### src/rtl/fifo_write_arbiter.sv
// Round-robin arbiter sharing one FIFO write port among several producers.
// Bounded bursts per grant; a one-word output register drives wrena/wrdata.
module fifo_write_arbiter #(
    parameter int p_WIDTH = 8,
    parameter int p_PORTS = 4,
    parameter int p_BURST = 4
) (
    input  logic                       clk,
    input  logic                       rst,
    input  logic [p_PORTS-1:0]         req_valid,
    input  logic [p_PORTS*p_WIDTH-1:0] req_data,
    output logic [p_PORTS-1:0]         req_ready,
    input  logic                       full,
    output logic                       wrena,
    output logic [p_WIDTH-1:0]         wrdata,
    output logic [p_PORTS-1:0]         grant,
    output logic                       busy
);

    localparam int PW = (p_PORTS > 1) ? $clog2(p_PORTS) : 1;
    localparam int CW = $clog2(p_BURST + 1);
    localparam logic [CW-1:0] LAST = CW'(p_BURST - 1);
    localparam logic [PW-1:0] TOP  = PW'(p_PORTS - 1);

    typedef enum logic {
        S_IDLE,
        S_OWN
    } state_t;

    state_t             state;
    state_t             state_d;
    logic [p_PORTS-1:0] grant_d;
    logic [PW-1:0]      ptr;
    logic [PW-1:0]      ptr_d;
    logic [PW-1:0]      owner;
    logic [PW-1:0]      owner_d;
    logic [PW-1:0]      owner_nxt;
    logic [PW-1:0]      pick;
    logic [PW-1:0]      cand;
    logic [CW-1:0]      cnt;
    logic [CW-1:0]      cnt_d;
    logic               found;
    logic               load_en;
    logic               xfer;
    logic               owner_valid;
    logic [p_WIDTH-1:0] owner_data;

    // The stage can accept a word when empty or when its word drains now.
    assign load_en   = ~wrena | ~full;
    assign req_ready = grant & {p_PORTS{load_en}};
    assign xfer      = owner_valid & load_en;
    assign busy      = (|grant) | wrena;
    assign owner_nxt = (owner == TOP) ? '0 : owner + 1'b1;

    // Round-robin search: first valid port at or above ptr, wrapping.
    always_comb begin
        pick  = '0;
        cand  = '0;
        found = 1'b0;
        for (int k = 0; k < p_PORTS; k++) begin
            cand = PW'((int'(ptr) + k) % p_PORTS);
            if (!found && req_valid[cand]) begin
                found = 1'b1;
                pick  = cand;
            end
        end
    end

    // Select the current owner's valid and data through the one-hot grant.
    always_comb begin
        owner_valid = 1'b0;
        owner_data  = '0;
        for (int i = 0; i < p_PORTS; i++) begin
            if (grant[i]) begin
                owner_valid = req_valid[i];
                owner_data  = req_data[i*p_WIDTH +: p_WIDTH];
            end
        end
    end

    // Next-state: grant in IDLE, count and release in OWN.
    always_comb begin
        state_d = state;
        grant_d = grant;
        ptr_d   = ptr;
        owner_d = owner;
        cnt_d   = cnt;
        unique case (state)
            S_IDLE: begin
                if (found) begin
                    state_d       = S_OWN;
                    grant_d       = '0;
                    grant_d[pick] = 1'b1;
                    owner_d       = pick;
                    cnt_d         = '0;
                end
            end
            S_OWN: begin
                if (xfer) begin
                    cnt_d = cnt + 1'b1;
                end
                if (!owner_valid || (xfer && cnt == LAST)) begin
                    state_d = S_IDLE;
                    grant_d = '0;
                    ptr_d   = owner_nxt;
                end
            end
        endcase
    end

    // Arbiter state, grant, pointer and burst counter.
    always_ff @(posedge clk or posedge rst) begin
        if (rst) begin
            state <= S_IDLE;
            grant <= '0;
            ptr   <= '0;
            owner <= '0;
            cnt   <= '0;
        end else begin
            state <= state_d;
            grant <= grant_d;
            ptr   <= ptr_d;
            owner <= owner_d;
            cnt   <= cnt_d;
        end
    end

    // One-word output stage; holds its word while the FIFO is full.
    always_ff @(posedge clk or posedge rst) begin
        if (rst) begin
            wrena  <= 1'b0;
            wrdata <= '0;
        end else if (load_en) begin
            wrena <= xfer;
            if (xfer) begin
                wrdata <= owner_data;
            end
        end
    end

endmodule

### config.mk
export PLATFORM = ihp-sg13g2
export DESIGN_NAME = fifo_write_arbiter
export DESIGN_NICKNAME = d
export VERILOG_FILES = /design/src/rtl/fifo_write_arbiter.sv
export SDC_FILE = /design/constraint.sdc
export NUM_CORES = 1
export LEC_CHECK = 0
export ABC_AREA = 0
export ABC_CLOCK_PERIOD_IN_PS = 1600
export BUFFER_PORTS_ARGS = -buffer_cell sg13g2_buf_2
export CAP_MARGIN = 20
export CORE_MARGIN = 22
export CORE_UTILIZATION = 45
export CTS_CLUSTER_SIZE = 4
export DETAILED_ROUTE_END_ITERATION = 16
export PLACE_DENSITY = 0.75
export RECOVER_POWER = 50
export SLEW_MARGIN = 5
export SYNTH_ARGS = -nofsm -noshare
export SYNTH_HDL_FRONTEND = slang
export SYNTH_SLANG_ARGS = --single-unit
### constraint.sdc
create_clock -name clk -period 1.6 [get_ports clk]
set_clock_uncertainty 0.1 [all_clocks]
set_input_delay 0.08 -clock clk [delete_from_list [all_inputs] [get_ports clk]]
set_output_delay 0.08 -clock clk [all_outputs]
set_load 0.01 [all_outputs]
Word level (Yosys, flattened, before mapping)
Index checks and enable logic that the tools add are counted.
{"block": "word_totals", "out_inout_bits": 18, "n_memories": 0, "wordCells": 82, "inputBits": 39, "latchBits": 0, "ram_bits": 0, "romBits": 0, "reg_bits": 21}
{"block": "classes", "eq_ne": 5, "n_div": 0, "muxes": 36, "addsub": 5, "bitwise_logic": 7, "reduce_logical": 16, "magnitude_cmp": 6, "n_mul": 0, "shift": 0}
{"op": "8-bit 2-to-1 mux", "count": 4}
{"op": "2-bit by 3-bit < comparator with 1-bit output, second input constant", "count": 5}
{"op": "1-bit 2-to-1 mux", "count": 15}
{"op": "2-bit 2-to-1 mux", "count": 5}
{"op": "2-bit AND reduction", "count": 5}
{"op": "1-bit binary-select mux with 2-bit select", "count": 4}
{"op": "4-bit 2-to-1 mux", "count": 2}
{"op": "4-bit one-hot mux with 2 select lines", "count": 1}
{"op": "3-bit 2-to-1 mux", "count": 2}
{"op": "3-bit one-hot mux with 2 select lines", "count": 1}
{"op": "1-bit logical AND", "count": 5}
{"op": "2-bit by 1-bit adder with 2-bit output, second input constant", "count": 2}
{"op": "2-bit adder, second input constant", "count": 2}
{"op": "4-bit bitwise AND", "count": 1}
{"op": "1-bit logical NOT", "count": 4}
{"op": "2-bit by 1-bit inequality test with 1-bit output, second input constant", "count": 2}
{"op": "4-bit OR reduction", "count": 1}
{"op": "3-bit by 1-bit adder with 3-bit output, second input constant", "count": 1}
{"op": "3-bit by 2-bit equality test with 1-bit output, second input constant", "count": 1}
{"op": "1-bit NOT", "count": 3}
{"op": "1-bit demux with 2-bit select", "count": 1}
{"op": "2-bit equality test, second input constant", "count": 1}
{"op": "2-bit by 1-bit greater-or-equal comparator with 1-bit output, second input constant", "count": 1}
{"op": "2-bit inequality test, second input constant", "count": 1}
{"op": "other kinds (4)", "count": 5}

Longest topological paths before layout
Gate-level depths: netlist (run 1).
{"block": "logic_depth", "ltp_word": 18, "ltp_mapped": 7, "ltp_nobuf": 5}

Worst setup path after synthesis (run 1)
Ideal clock, no wire load.
{"block": "synth_path", "path_kind": "register to register", "start": "register grant[1]", "end": "register ptr[1]", "path_stages_with_launch": 7, "arrival_time_ns": 0.922, "synth_period_minus_slack_ns": 1.143, "n_path_buf": 1, "setup_time_ns": 0.122, "required_time_ns": 1.378, "setup_slack_ns": 0.457, "cell_sequence": "dfrbpq_1 > nand3b_1 > a221oi_1 > nor2_1 > a21o_1 > buf_4 > mux2_1"}
{"block": "synth_between", "elab_chain_len": 7, "word_cells_on_any_way": 8, "cone_classes": "3 x mux; 1 x bitwise; 4 x reduce/logical"}
{"element": "start, declared", "line": "16", "text": "output logic [p_PORTS-1:0] grant,"}
{"element": "start signal, assigned", "line": "121", "text": "grant <= grant_d;"}
{"element": "1-bit 2-to-1 mux (*) (3 in a row)", "line": "74", "text": "if (grant[i]) begin"}
{"element": "1-bit bitwise AND", "line": "51", "text": "assign xfer = owner_valid & load_en;"}
{"element": "1-bit logical AND", "line": "102", "text": "if (!owner_valid || (xfer && cnt == LAST)) begin"}
{"element": "1-bit logical OR (*)", "line": "102"}
{"element": "2-bit AND reduction (no source line) (*)"}
{"element": "end signal, assigned", "line": "122", "text": "ptr <= ptr_d;"}
{"element": "end, declared", "line": "33", "text": "logic [PW-1:0] ptr;"}
Every way passes the cells marked *; elsewhere a longest branch is shown, timed or not.
A chain may end at the register's enable or synchronous reset.

Worst setup path in the final report (run 1)
{"block": "layout_path", "start": "register grant[2]", "end": "register wrdata[7]"}
{"block": "layout_between", "elab_chain_len": 4, "word_cells_on_any_way": 6, "cone_classes": "4 x mux; 1 x bitwise; 1 x reduce/logical"}
{"element": "1-bit 2-to-1 mux (2 in a row)", "line": "74"}
{"element": "1-bit bitwise AND", "line": "51"}
{"element": "2-bit AND reduction (no source line)"}
{"element": "end signal, assigned", "line": "136", "text": "wrdata <= owner_data;"}
{"element": "end, declared", "line": "15", "text": "output logic [p_WIDTH-1:0] wrdata,"}
Parallel ways exist; a longest one is shown, timed or not.

==> results of run 1 <==
[layout make-up]
class,instances,area share
flip-flops and latches,21,0.361
inverters,10,0.0191
clock buffers,5,0.0255
multi-input cells,111,0.386
repair buffers,68,0.203
clock inverters,3,0.00573
[registers in the layout (all words and copies together), names as in the netlist]
register	cells
grant	4
wrena	1
ptr	2
wrdata	8
state	1
owner	2
cnt	3
[worst max-delay path: cells and delay by family (launching register included)]
kind                   cells  cell delay [ns]
AOI/OAI and AO/OA          3             0.47
and+or+nand+nor            1             0.09
DFF                        1             0.22
buffers and inverters      2             0.38
[final timing paths]
path / start / endpoint / slack (ns) / cells after the start
max reg2reg: grant[2] / wrdata[7] / 0.19 / 6
min: req_data[26] / wrdata[2] / 0.01 / 3
max in group asynchronous: rst / wrdata[3] / 0.95 / 3
min reg2reg: wrdata[2] / wrdata[2] / 0.19 / 2
min in group asynchronous: rst / wrena / 0.16 / 2
max: grant[2] / wrdata[7] / 0.19 / 6
[power by group]
group | internal, mW | switching (mW)
sequential | 0.993 | 0.0934
clock | 0.121 | 0.120
combinational | 0.377 | 0.496
total | 1.49 | 0.710
[metal layers]
metal / global-route usage / up-vias
Metal3: 0.0946 / 31
Metal5: 0 / -
Metal2: 0.172 / 600
Metal1: - / 680
Metal4: 0.000377 / 0
[synth_stat cells]
| cell type | instances |
|---|---|
| nand3b_1 | 1 |
| a21o_1 | 2 |
| xor2_1 | 1 |
| nor3_1 | 11 |
| nand2_1 | 18 |
| nor4_1 | 1 |
| a21oi_1 | 13 |
| nand2b_1 | 3 |
| o21ai_1 | 17 |
| dfrbpq_1 | 21 |
| buf_2 | 3 |
| mux2_1 | 5 |
| inv_1 | 10 |
| nor2b_1 | 9 |
| or3_1 | 3 |
| nor2_1 | 5 |
| and2_1 | 5 |
| buf_1 | 5 |
| nand3_1 | 4 |
| buf_4 | 1 |
| a221oi_1 | 11 |
| or2_1 | 2 |
[stage by stage]
stage | util | setup slack [ns] | area [um2] | std cells
after global placement | 0.579 | 0.347 | 2780 | 210
final | 0.594 | 0.194 | 2850 | 218
after global routing | 0.594 | 0.0479 | 2850 | 218
after CTS | 0.597 | 0.206 | 2870 | 218
after detailed placement | 0.579 | 0.233 | 2780 | 210
after floorplan | - | 0.457 | 2260 | 151
[cells by family after synthesis]
kind of cell / Yosys count / synth area share
xor gates and xnor gates: 1 / 0.00642
buffers and inverters: 19 / 0.0586
muxes: 5 / 0.0401
AOI/OAI and AO/OA: 43 / 0.202
DFF: 21 / 0.455
and+or+nand+nor: 62 / 0.238
==> metrics, run 1 <==
Area growth, synth to finish=26.1%; crit path time final=1.41 ns; CP endpoint kind=flop; ratio of cells with drive above 1 in the final layout=0.239; maximum VDD drop=6780 uV; Slowest-stage cell, CP=o21ai_1; Syn Std Cell Area=2260 um2; cts bufs inserted=5; Die Span Y=115 um; Detailed Place HPWL=4.89 mm; RSZ-0062 raised after global routing=no; outcome=finished, final reports clean; Core ar.=4800 um2; first-pass GRT wire length=8.91 mm; die area=13200 um2; CP Cell Sequence=buf_1 -> a221oi_1 -> o21ai_1 -> buf_1 -> nand2_1 -> o21ai_1; Hold Crit Class=primary input to flop; Metal3 routed WL=2.48 mm; Congestion Overflow GR=0; max-cap violations=0; number of synthesized register bits=21; Metal2 wire length=3.08 mm; worst skew pair latency=0.19 ns; Pre-antenna DRT Iters=4; largest net degree at the start of global routing=9; Crit path largest cell delay=0.30 ns; top post-synthesis cells by area=dfrbpq_1, a221oi_1, o21ai_1; max-fanout violation count=0; drc violations=0; worst-path fanout max=8; WL final=5.73 mm; Ys Warns=1; chip width=115 um; io pins=57; multi-input logic area=1100 um2; Clock Path Buffers=2; sequential share of the synthesized area=0.455; CTS tree=built; Power Density=772 nW/um2; GR Util All Layers=0.0642; commonest cells after routing, fill and taps aside=buf_2, dfrbpq_1, buf_1, nand2_1, o21ai_1; H-tree depth=2; port bufs=56; number of clock sinks=21; antenna violations before repair=0; commonest non-fill, non-tap cell in the layout=buf_2; WS Path Type=flop to flop; Starting Density=0.471; Final Hold Slack=0.0141 ns; WP data required=1.56 ns; Rows=18; # fillers=295; Post-CTS Setup Inserts=0; drt wl/cell=26.3 um; Final Setup Violations=0; placer congestion estimate=0.519; vias per cell=6.01; Least-Margin Pin Slew=0.318 ns; Hold-fix buffers, CTS=0; Max Slew Vio Count=0; Setup TNS Final=0 ns; leakage power=131 nW; Max Used Layer=Metal4; Cell variety after synth=22; total power draw=2.20 mW; DR vias=1311; largest area contributor in the netlist=dfrbpq_1; arrival time worst endpoint=1.36 ns; startpoint types=flop; Net Count, Synth=190; antenna viol nets, final=0; Root Driver=buf_4; post-synth top area share=0.455; register area=1030 um2; n_diodes=0; tap cells=0; Metal4 Routed Length=170 um; final hold vios=0; DRT iter0 DRCs=89; Max-Slew Margin vs Limit=0.873; final net count=256; Reg clk slew, reported paths=0.05 ns; crit share post-route=0.878; number of global-route vias before repair=1363; Mapped Cells=151; Avg Inst Size Synth=15.0 um2; fmax=711 MHz; Post-CTS Resized=0
Power figures use the tool's default switching activity.
==> inputs of run 2 (changes only) <==
--- a/config.mk
+++ b/config.mk
@@ -9,7 +9,6 @@
 export ABC_CLOCK_PERIOD_IN_PS = 1600
 export BUFFER_PORTS_ARGS = -buffer_cell sg13g2_buf_2
 export CAP_MARGIN = 20
-export CORE_MARGIN = 22
 export CORE_UTILIZATION = 45
 export CTS_CLUSTER_SIZE = 4
 export DETAILED_ROUTE_END_ITERATION = 16
==> run 2 against run 1 <==
First-iteration DRC count rose by 26%. Critical endpoint is now wrdata[4]. Largest power group unchanged. Sequential power barely moved. Wire length decreased by 2.1%. Power about the same. Via count is 0.23% higher. Register-to-register slack better by 0.09 ns. Cell count fell by 0.46%.
==> metrics, run 2 (synthesis gave the netlist of run 1 again) <==
Util after Layout=0.592 (-0.00151); crit share post-route=0.821 (-0.0573); H-tree depth=2 (unchanged); DR vias=1314 (+0.23%); WS Path Type=flop to flop; leakage power=130 nW (-0.69%); vias per cell=6.06 (+0.69%); Max Slew Vio Count=0 (unchanged); drt wl/cell=25.9 um (-1.6%); max-fanout violation count=0 (unchanged); chip width=106 um (-7.8%); Post-CTS Resized=0 (unchanged); Setup TNS Final=0 ns (unchanged); final net count=255 (-0.39%); Core ar.=4800 um2 (unchanged); port bufs=56 (unchanged); GR Util All Layers=0.0724 (+0.00824); n_diodes=0 (unchanged); CP endpoint kind=flop; Power Density=774 nW/um2 (+0.23%); Hold-fix buffers, CTS=0 (unchanged); cts bufs inserted=5 (unchanged); commonest cells after routing, fill and taps aside=buf_2, dfrbpq_1, buf_1, nand2_1, o21ai_1; Congestion Overflow GR=0 (unchanged); max-cap violations=0 (unchanged); total power draw=2.20 mW (about the same); largest reg by FF count=wrdata; Starting Density=0.471 (unchanged); Layout Cells excl Fill=217 (-0.46%); commonest non-fill, non-tap cell in the layout=buf_2; tap cells=0 (unchanged); Reg clk slew, reported paths=0.05 ns (about the same); DRT iter0 DRCs=112 (+26%); drc violations=0 (unchanged); post-placement cell count=209 (-0.48%); Hold Crit Class=primary input to flop; ratio of cells with drive above 1 in the final layout=0.240 (+0.00110); outcome=finished, final reports clean; Die Span Y=106 um (-7.8%); placer congestion estimate=0.536 (+3.3%); multi-input logic area=1100 um2 (unchanged); fmax=761 MHz (+7.0%); Least-Margin Pin Slew=0.311 ns (-0.00762 ns); final hold vios=0 (unchanged); max reg flops=8 (unchanged); WL final=5.61 mm (-2.1%); worst skew pair latency=0.19 ns (about the same); area of placed instances=2770 um2 (-0.26%); io pins=57 (unchanged); # fillers=298 (+1.0%); crit path time final=1.31 ns (-0.0916 ns); antenna violations before repair=0 (unchanged); maximum VDD drop=3900 uV (-42%); number of clock sinks=21 (unchanged); Post-CTS Setup Inserts=0 (unchanged); RSZ-0062 raised after global routing=no; Pre-antenna DRT Iters=4 (unchanged); arrival time worst endpoint=1.28 ns (-0.08 ns); Final Setup Violations=0 (unchanged); startpoint types=flop; top flop regs=wrdata x8, grant x4, cnt x3; Max-Slew Margin vs Limit=0.876 (+0.00304); Clock Path Buffers=2 (unchanged); final non-filler cell area=2840 um2 (-0.25%); largest net degree at the start of global routing=9 (unchanged); WP data required=1.56 ns (about the same); Area growth, synth to finish=25.8%; first-pass GRT wire length=8.64 mm (-3.0%); number of global-route vias before repair=1278 (-6.2%); die area=11200 um2 (-15%); Rows=18 (unchanged); antenna viol nets, final=0 (unchanged); Detailed Place HPWL=4.82 mm (-1.4%); register area=1030 um2 (unchanged); worst-path fanout max=8 (unchanged); Root Driver=buf_4; CTS tree=built
==> run 2: path summary, 6_finish.rpt <==
path,from,end,slack (ns),cells past startpoint
max,grant[1],wrdata[4],0.29,6
min reg2reg,wrdata[6],wrdata[6],0.19,2
max reg2reg,grant[1],wrdata[4],0.29,6
max in group asynchronous,rst,wrdata[0],0.99,3
min,req_data[26],wrdata[2],0.01,3
min in group asynchronous,rst,cnt[0],0.11,2
==> run 2: critical path, stage by stage (launching register included) <==
cell,delay [ns]
dfrbpq_1,0.25
nand3b_1,0.11
a221oi_1,0.09
o21ai_1,0.30
buf_1,0.21
nand2_1,0.08
o21ai_1,0.04
==> run 2: per-stage QoR <==
stage	setup slack (ns)	hold WS [ns]
after detailed placement	0.320	0.179
after CTS	0.299	0.00318
final	0.286	0.0108
after floorplan	0.457	0.129
after global routing	0.148	0.00711
after global placement	0.365	0.175
==> run 2: layer usage <==
metal / vias to the layer above / wire (um) / GRT usage
Metal4: 0 / 122 / 0
Metal5: - / 0 / 0
Metal2: 597 / 3100 / 0.190
Metal1: 679 / - / -
Metal3: 38 / 2390 / 0.110
==> run 2: report_power, final <==
group          internal [mW]  switching, mW
Clock                  0.121          0.121
Sequential             0.994          0.104
Combinational          0.375          0.486
Total                   1.49          0.711
==> run 2: final cells by class <==
type | instances | share of cell area
inverter | 10 | 0.0191
sequential | 21 | 0.362
clock inverter | 3 | 0.00574
multi-input combinational | 111 | 0.387
timing repair buffer | 67 | 0.201
clock buffer | 5 | 0.0255
==> inputs of run 3 (changes only) <==
--- a/config.mk
+++ b/config.mk
@@ -6,7 +6,7 @@
 export NUM_CORES = 1
 export LEC_CHECK = 0
 export ABC_AREA = 0
-export ABC_CLOCK_PERIOD_IN_PS = 1600
+export ABC_CLOCK_PERIOD_IN_PS = 1360
 export BUFFER_PORTS_ARGS = -buffer_cell sg13g2_buf_2
 export CAP_MARGIN = 20
 export CORE_UTILIZATION = 45
==> constraint.sdc (replaced) <==
create_clock -name clk -period 1.36 [get_ports clk]
set_clock_uncertainty 0.1 [all_clocks]
set_input_delay 0.068 -clock clk [delete_from_list [all_inputs] [get_ports clk]]
set_output_delay 0.068 -clock clk [all_outputs]
set_load 0.01 [all_outputs]
==> run 3 against run 2 <==
Via count rose by 0.53%. Cell count rose by 4.1%. Sequential power rose by 17%. Global-route usage rose by 0.13 points. Combinational power rose by 23%. Worst hold slack improved by 0.0019 ns. Cell area rose by 4.1%. Register-to-register slack got worse by 0.21 ns. Largest cell class unchanged. First-iteration DRC count rose by 3.6%.
==> metrics, run 3 (synthesis gave the netlist of run 1 again) <==
Rows=18 (unchanged); CP endpoint kind=flop; port bufs=56 (unchanged); die area=11200 um2 (unchanged); DR vias=1321 (+0.53%); crit path time final=1.29 ns (-0.0258 ns); Max Slew Vio Count=0 (unchanged); commonest non-fill, non-tap cell in the layout=buf_2; drc violations=0 (unchanged); register area=1030 um2 (+0.35%); final net count=264 (+3.5%); Starting Density=0.471 (unchanged); max reg flops=8 (unchanged); maximum VDD drop=9310 uV (+140%); RSZ-0062 raised after global routing=yes; WL final=5.65 mm (+0.73%); vias per cell=5.85 (-3.5%); WS Path Type=flop to flop; combinational power share=0.404 (+0.013); ratio of cells with drive above 1 in the final layout=0.265 (+0.0259); first-pass GRT wire length=8.82 mm (+2.1%); PnR worst setup slack=0.0719 ns (-0.214 ns); outcome=finished, final reports clean; startpoint types=flop; leakage power=127 nW (-2.5%); worst slack at placement=0.0218 ns (-0.298 ns); # fillers=280 (-6.0%); Final Hold Slack=0.0127 ns (+0.00185 ns); top flop regs=wrdata x8, grant x4, cnt x3; Crit path largest cell delay=0.24 ns (-0.06 ns); Congestion Overflow GR=0 (unchanged); fmax=776 MHz (+2.0%); number of clock sinks=21 (unchanged); largest reg by FF count=wrdata; Power Density=887 nW/um2 (+15%); Least-Margin Pin Slew=0.311 ns (+0.000623 ns); Area growth, synth to finish=31.0%; worst skew pair latency=0.19 ns (about the same); placer congestion estimate=0.536 (about the same); Clock Path Buffers=2 (unchanged); CP Cell Sequence=nand3b_1 -> a221oi_1 -> o21ai_1 -> buf_2 -> buf_2 -> o21ai_1; Core ar.=4800 um2 (unchanged); Net Sw Frac=0.317 (-0.00659); drt wl/cell=25.0 um (-3.3%); Root Driver=buf_4; Die Span Y=106 um (unchanged); n_diodes=0 (unchanged); Max-Slew Margin vs Limit=0.876 (about the same); multi-input logic area=1100 um2 (+0.49%); max-fanout violation count=0 (unchanged); commonest cells after routing, fill and taps aside=buf_2, buf_1, dfrbpq_1, nand2_1, o21ai_1; Detailed Place HPWL=4.83 mm (+0.31%); GR Util All Layers=0.0737 (+0.00133); largest net degree at the start of global routing=9 (unchanged); DRT iter0 DRCs=116 (+3.6%); Setup TNS Final=0 ns (unchanged); Pre-antenna DRT Iters=4 (unchanged); CP delay by family, top=compound AO/OA/AOI/OAI gates; CP bufs+invs=2 (+1); P_sw=0.832 mW (+17%); CTS tree=built; final non-filler cell area=2960 um2 (+4.1%); area of placed instances=2800 um2 (+1.1%); Final Setup Violations=0 (unchanged); Util after Layout=0.617 (+0.0246); tap cells=0 (unchanged); max-cap violations=0 (unchanged); chip width=106 um (unchanged); WP data required=1.32 ns (-0.24 ns); crit share post-route=0.947 (+0.126); Clock Power Share=0.104 (-0.006); Hold Crit Class=primary input to flop; worst-path fanout max=8 (unchanged); antenna violations before repair=0 (unchanged); antenna viol nets, final=0 (unchanged); final hold vios=0 (unchanged); H-tree depth=2 (unchanged); Seq pwr share=0.492 (-0.007); io pins=57 (unchanged); Reg clk slew, reported paths=0.04 ns (about the same); internal cell power=1.79 mW (+21%); cts bufs inserted=5 (unchanged); arrival time worst endpoint=1.25 ns (-0.03 ns); number of global-route vias before repair=1347 (+5.4%); Slowest-stage cell, CP=a221oi_1
-- run 3: per-stage QoR --
stage               instances  total power, mW
global route              226             2.81
CTS                       225             2.63
global placement          213             2.30
finish                    226             2.63
detailed placement        213             2.35
floorplan                 151             1.99
-- run 3: routing by layer --
metal / part of all wire / global-route usage / wire (um)
Metal5: 0 / 0 / 0
Metal2: 0.55 / 0.191 / 3100
Metal4: 0.029 / 0 / 166
Metal3: 0.42 / 0.113 / 2380
-- run 3: timing repair --
item | 4_1_cts | 5_1_grt
endpoints found under the hold margin | 4 | 0
endpoints found under the setup margin | 0 | 12
setup buffers | 0 | 1
resized for setup | 0 | 5
hold buffers | 4 | 0
-- run 3: power groups by stage --
stage | Sequential [mW] | Combinational, mW | Clock (mW)
after global placement | 1.29 | 1.01 | 0
after CTS | 1.29 | 1.05 | 0.284
final | 1.29 | 1.06 | 0.274
after floorplan | 1.29 | 0.702 | 0
after detailed placement | 1.30 | 1.04 | 0
after global routing | 1.32 | 1.18 | 0.315
-- run 3: final cells by class --
cell class / instances / area share
inverters: 10 / 0.0184
flip-flops and latches: 21 / 0.349
multi-input cells: 111 / 0.373
clock buffers: 5 / 0.0245
clock inverters: 3 / 0.00551
repair buffers: 76 / 0.230
-- run 3: worst paths after layout --
kind / from / endpoint / slack [ns] / depth (start not counted)
worst max-delay path: grant[1] / wrdata[4] / 0.07 / 6
worst min-delay path: req_data[25] / wrdata[1] / 0.01 / 3
worst max register to register: grant[1] / wrdata[4] / 0.07 / 6
worst min register to register: wrdata[2] / wrdata[2] / 0.18 / 2
max in group asynchronous: rst / cnt[2] / 0.72 / 3
min in group asynchronous: rst / grant[1] / 0.15 / 2
-- run 3: worst reg2reg max path: cells and delay by family, from the launching register on --
kind	cells	stage delay, ns
flip-flops	1	0.22
AO/OA/AOI/OAI	3	0.45
AND/OR/NAND/NOR	1	0.14
buffers and inverters	2	0.24
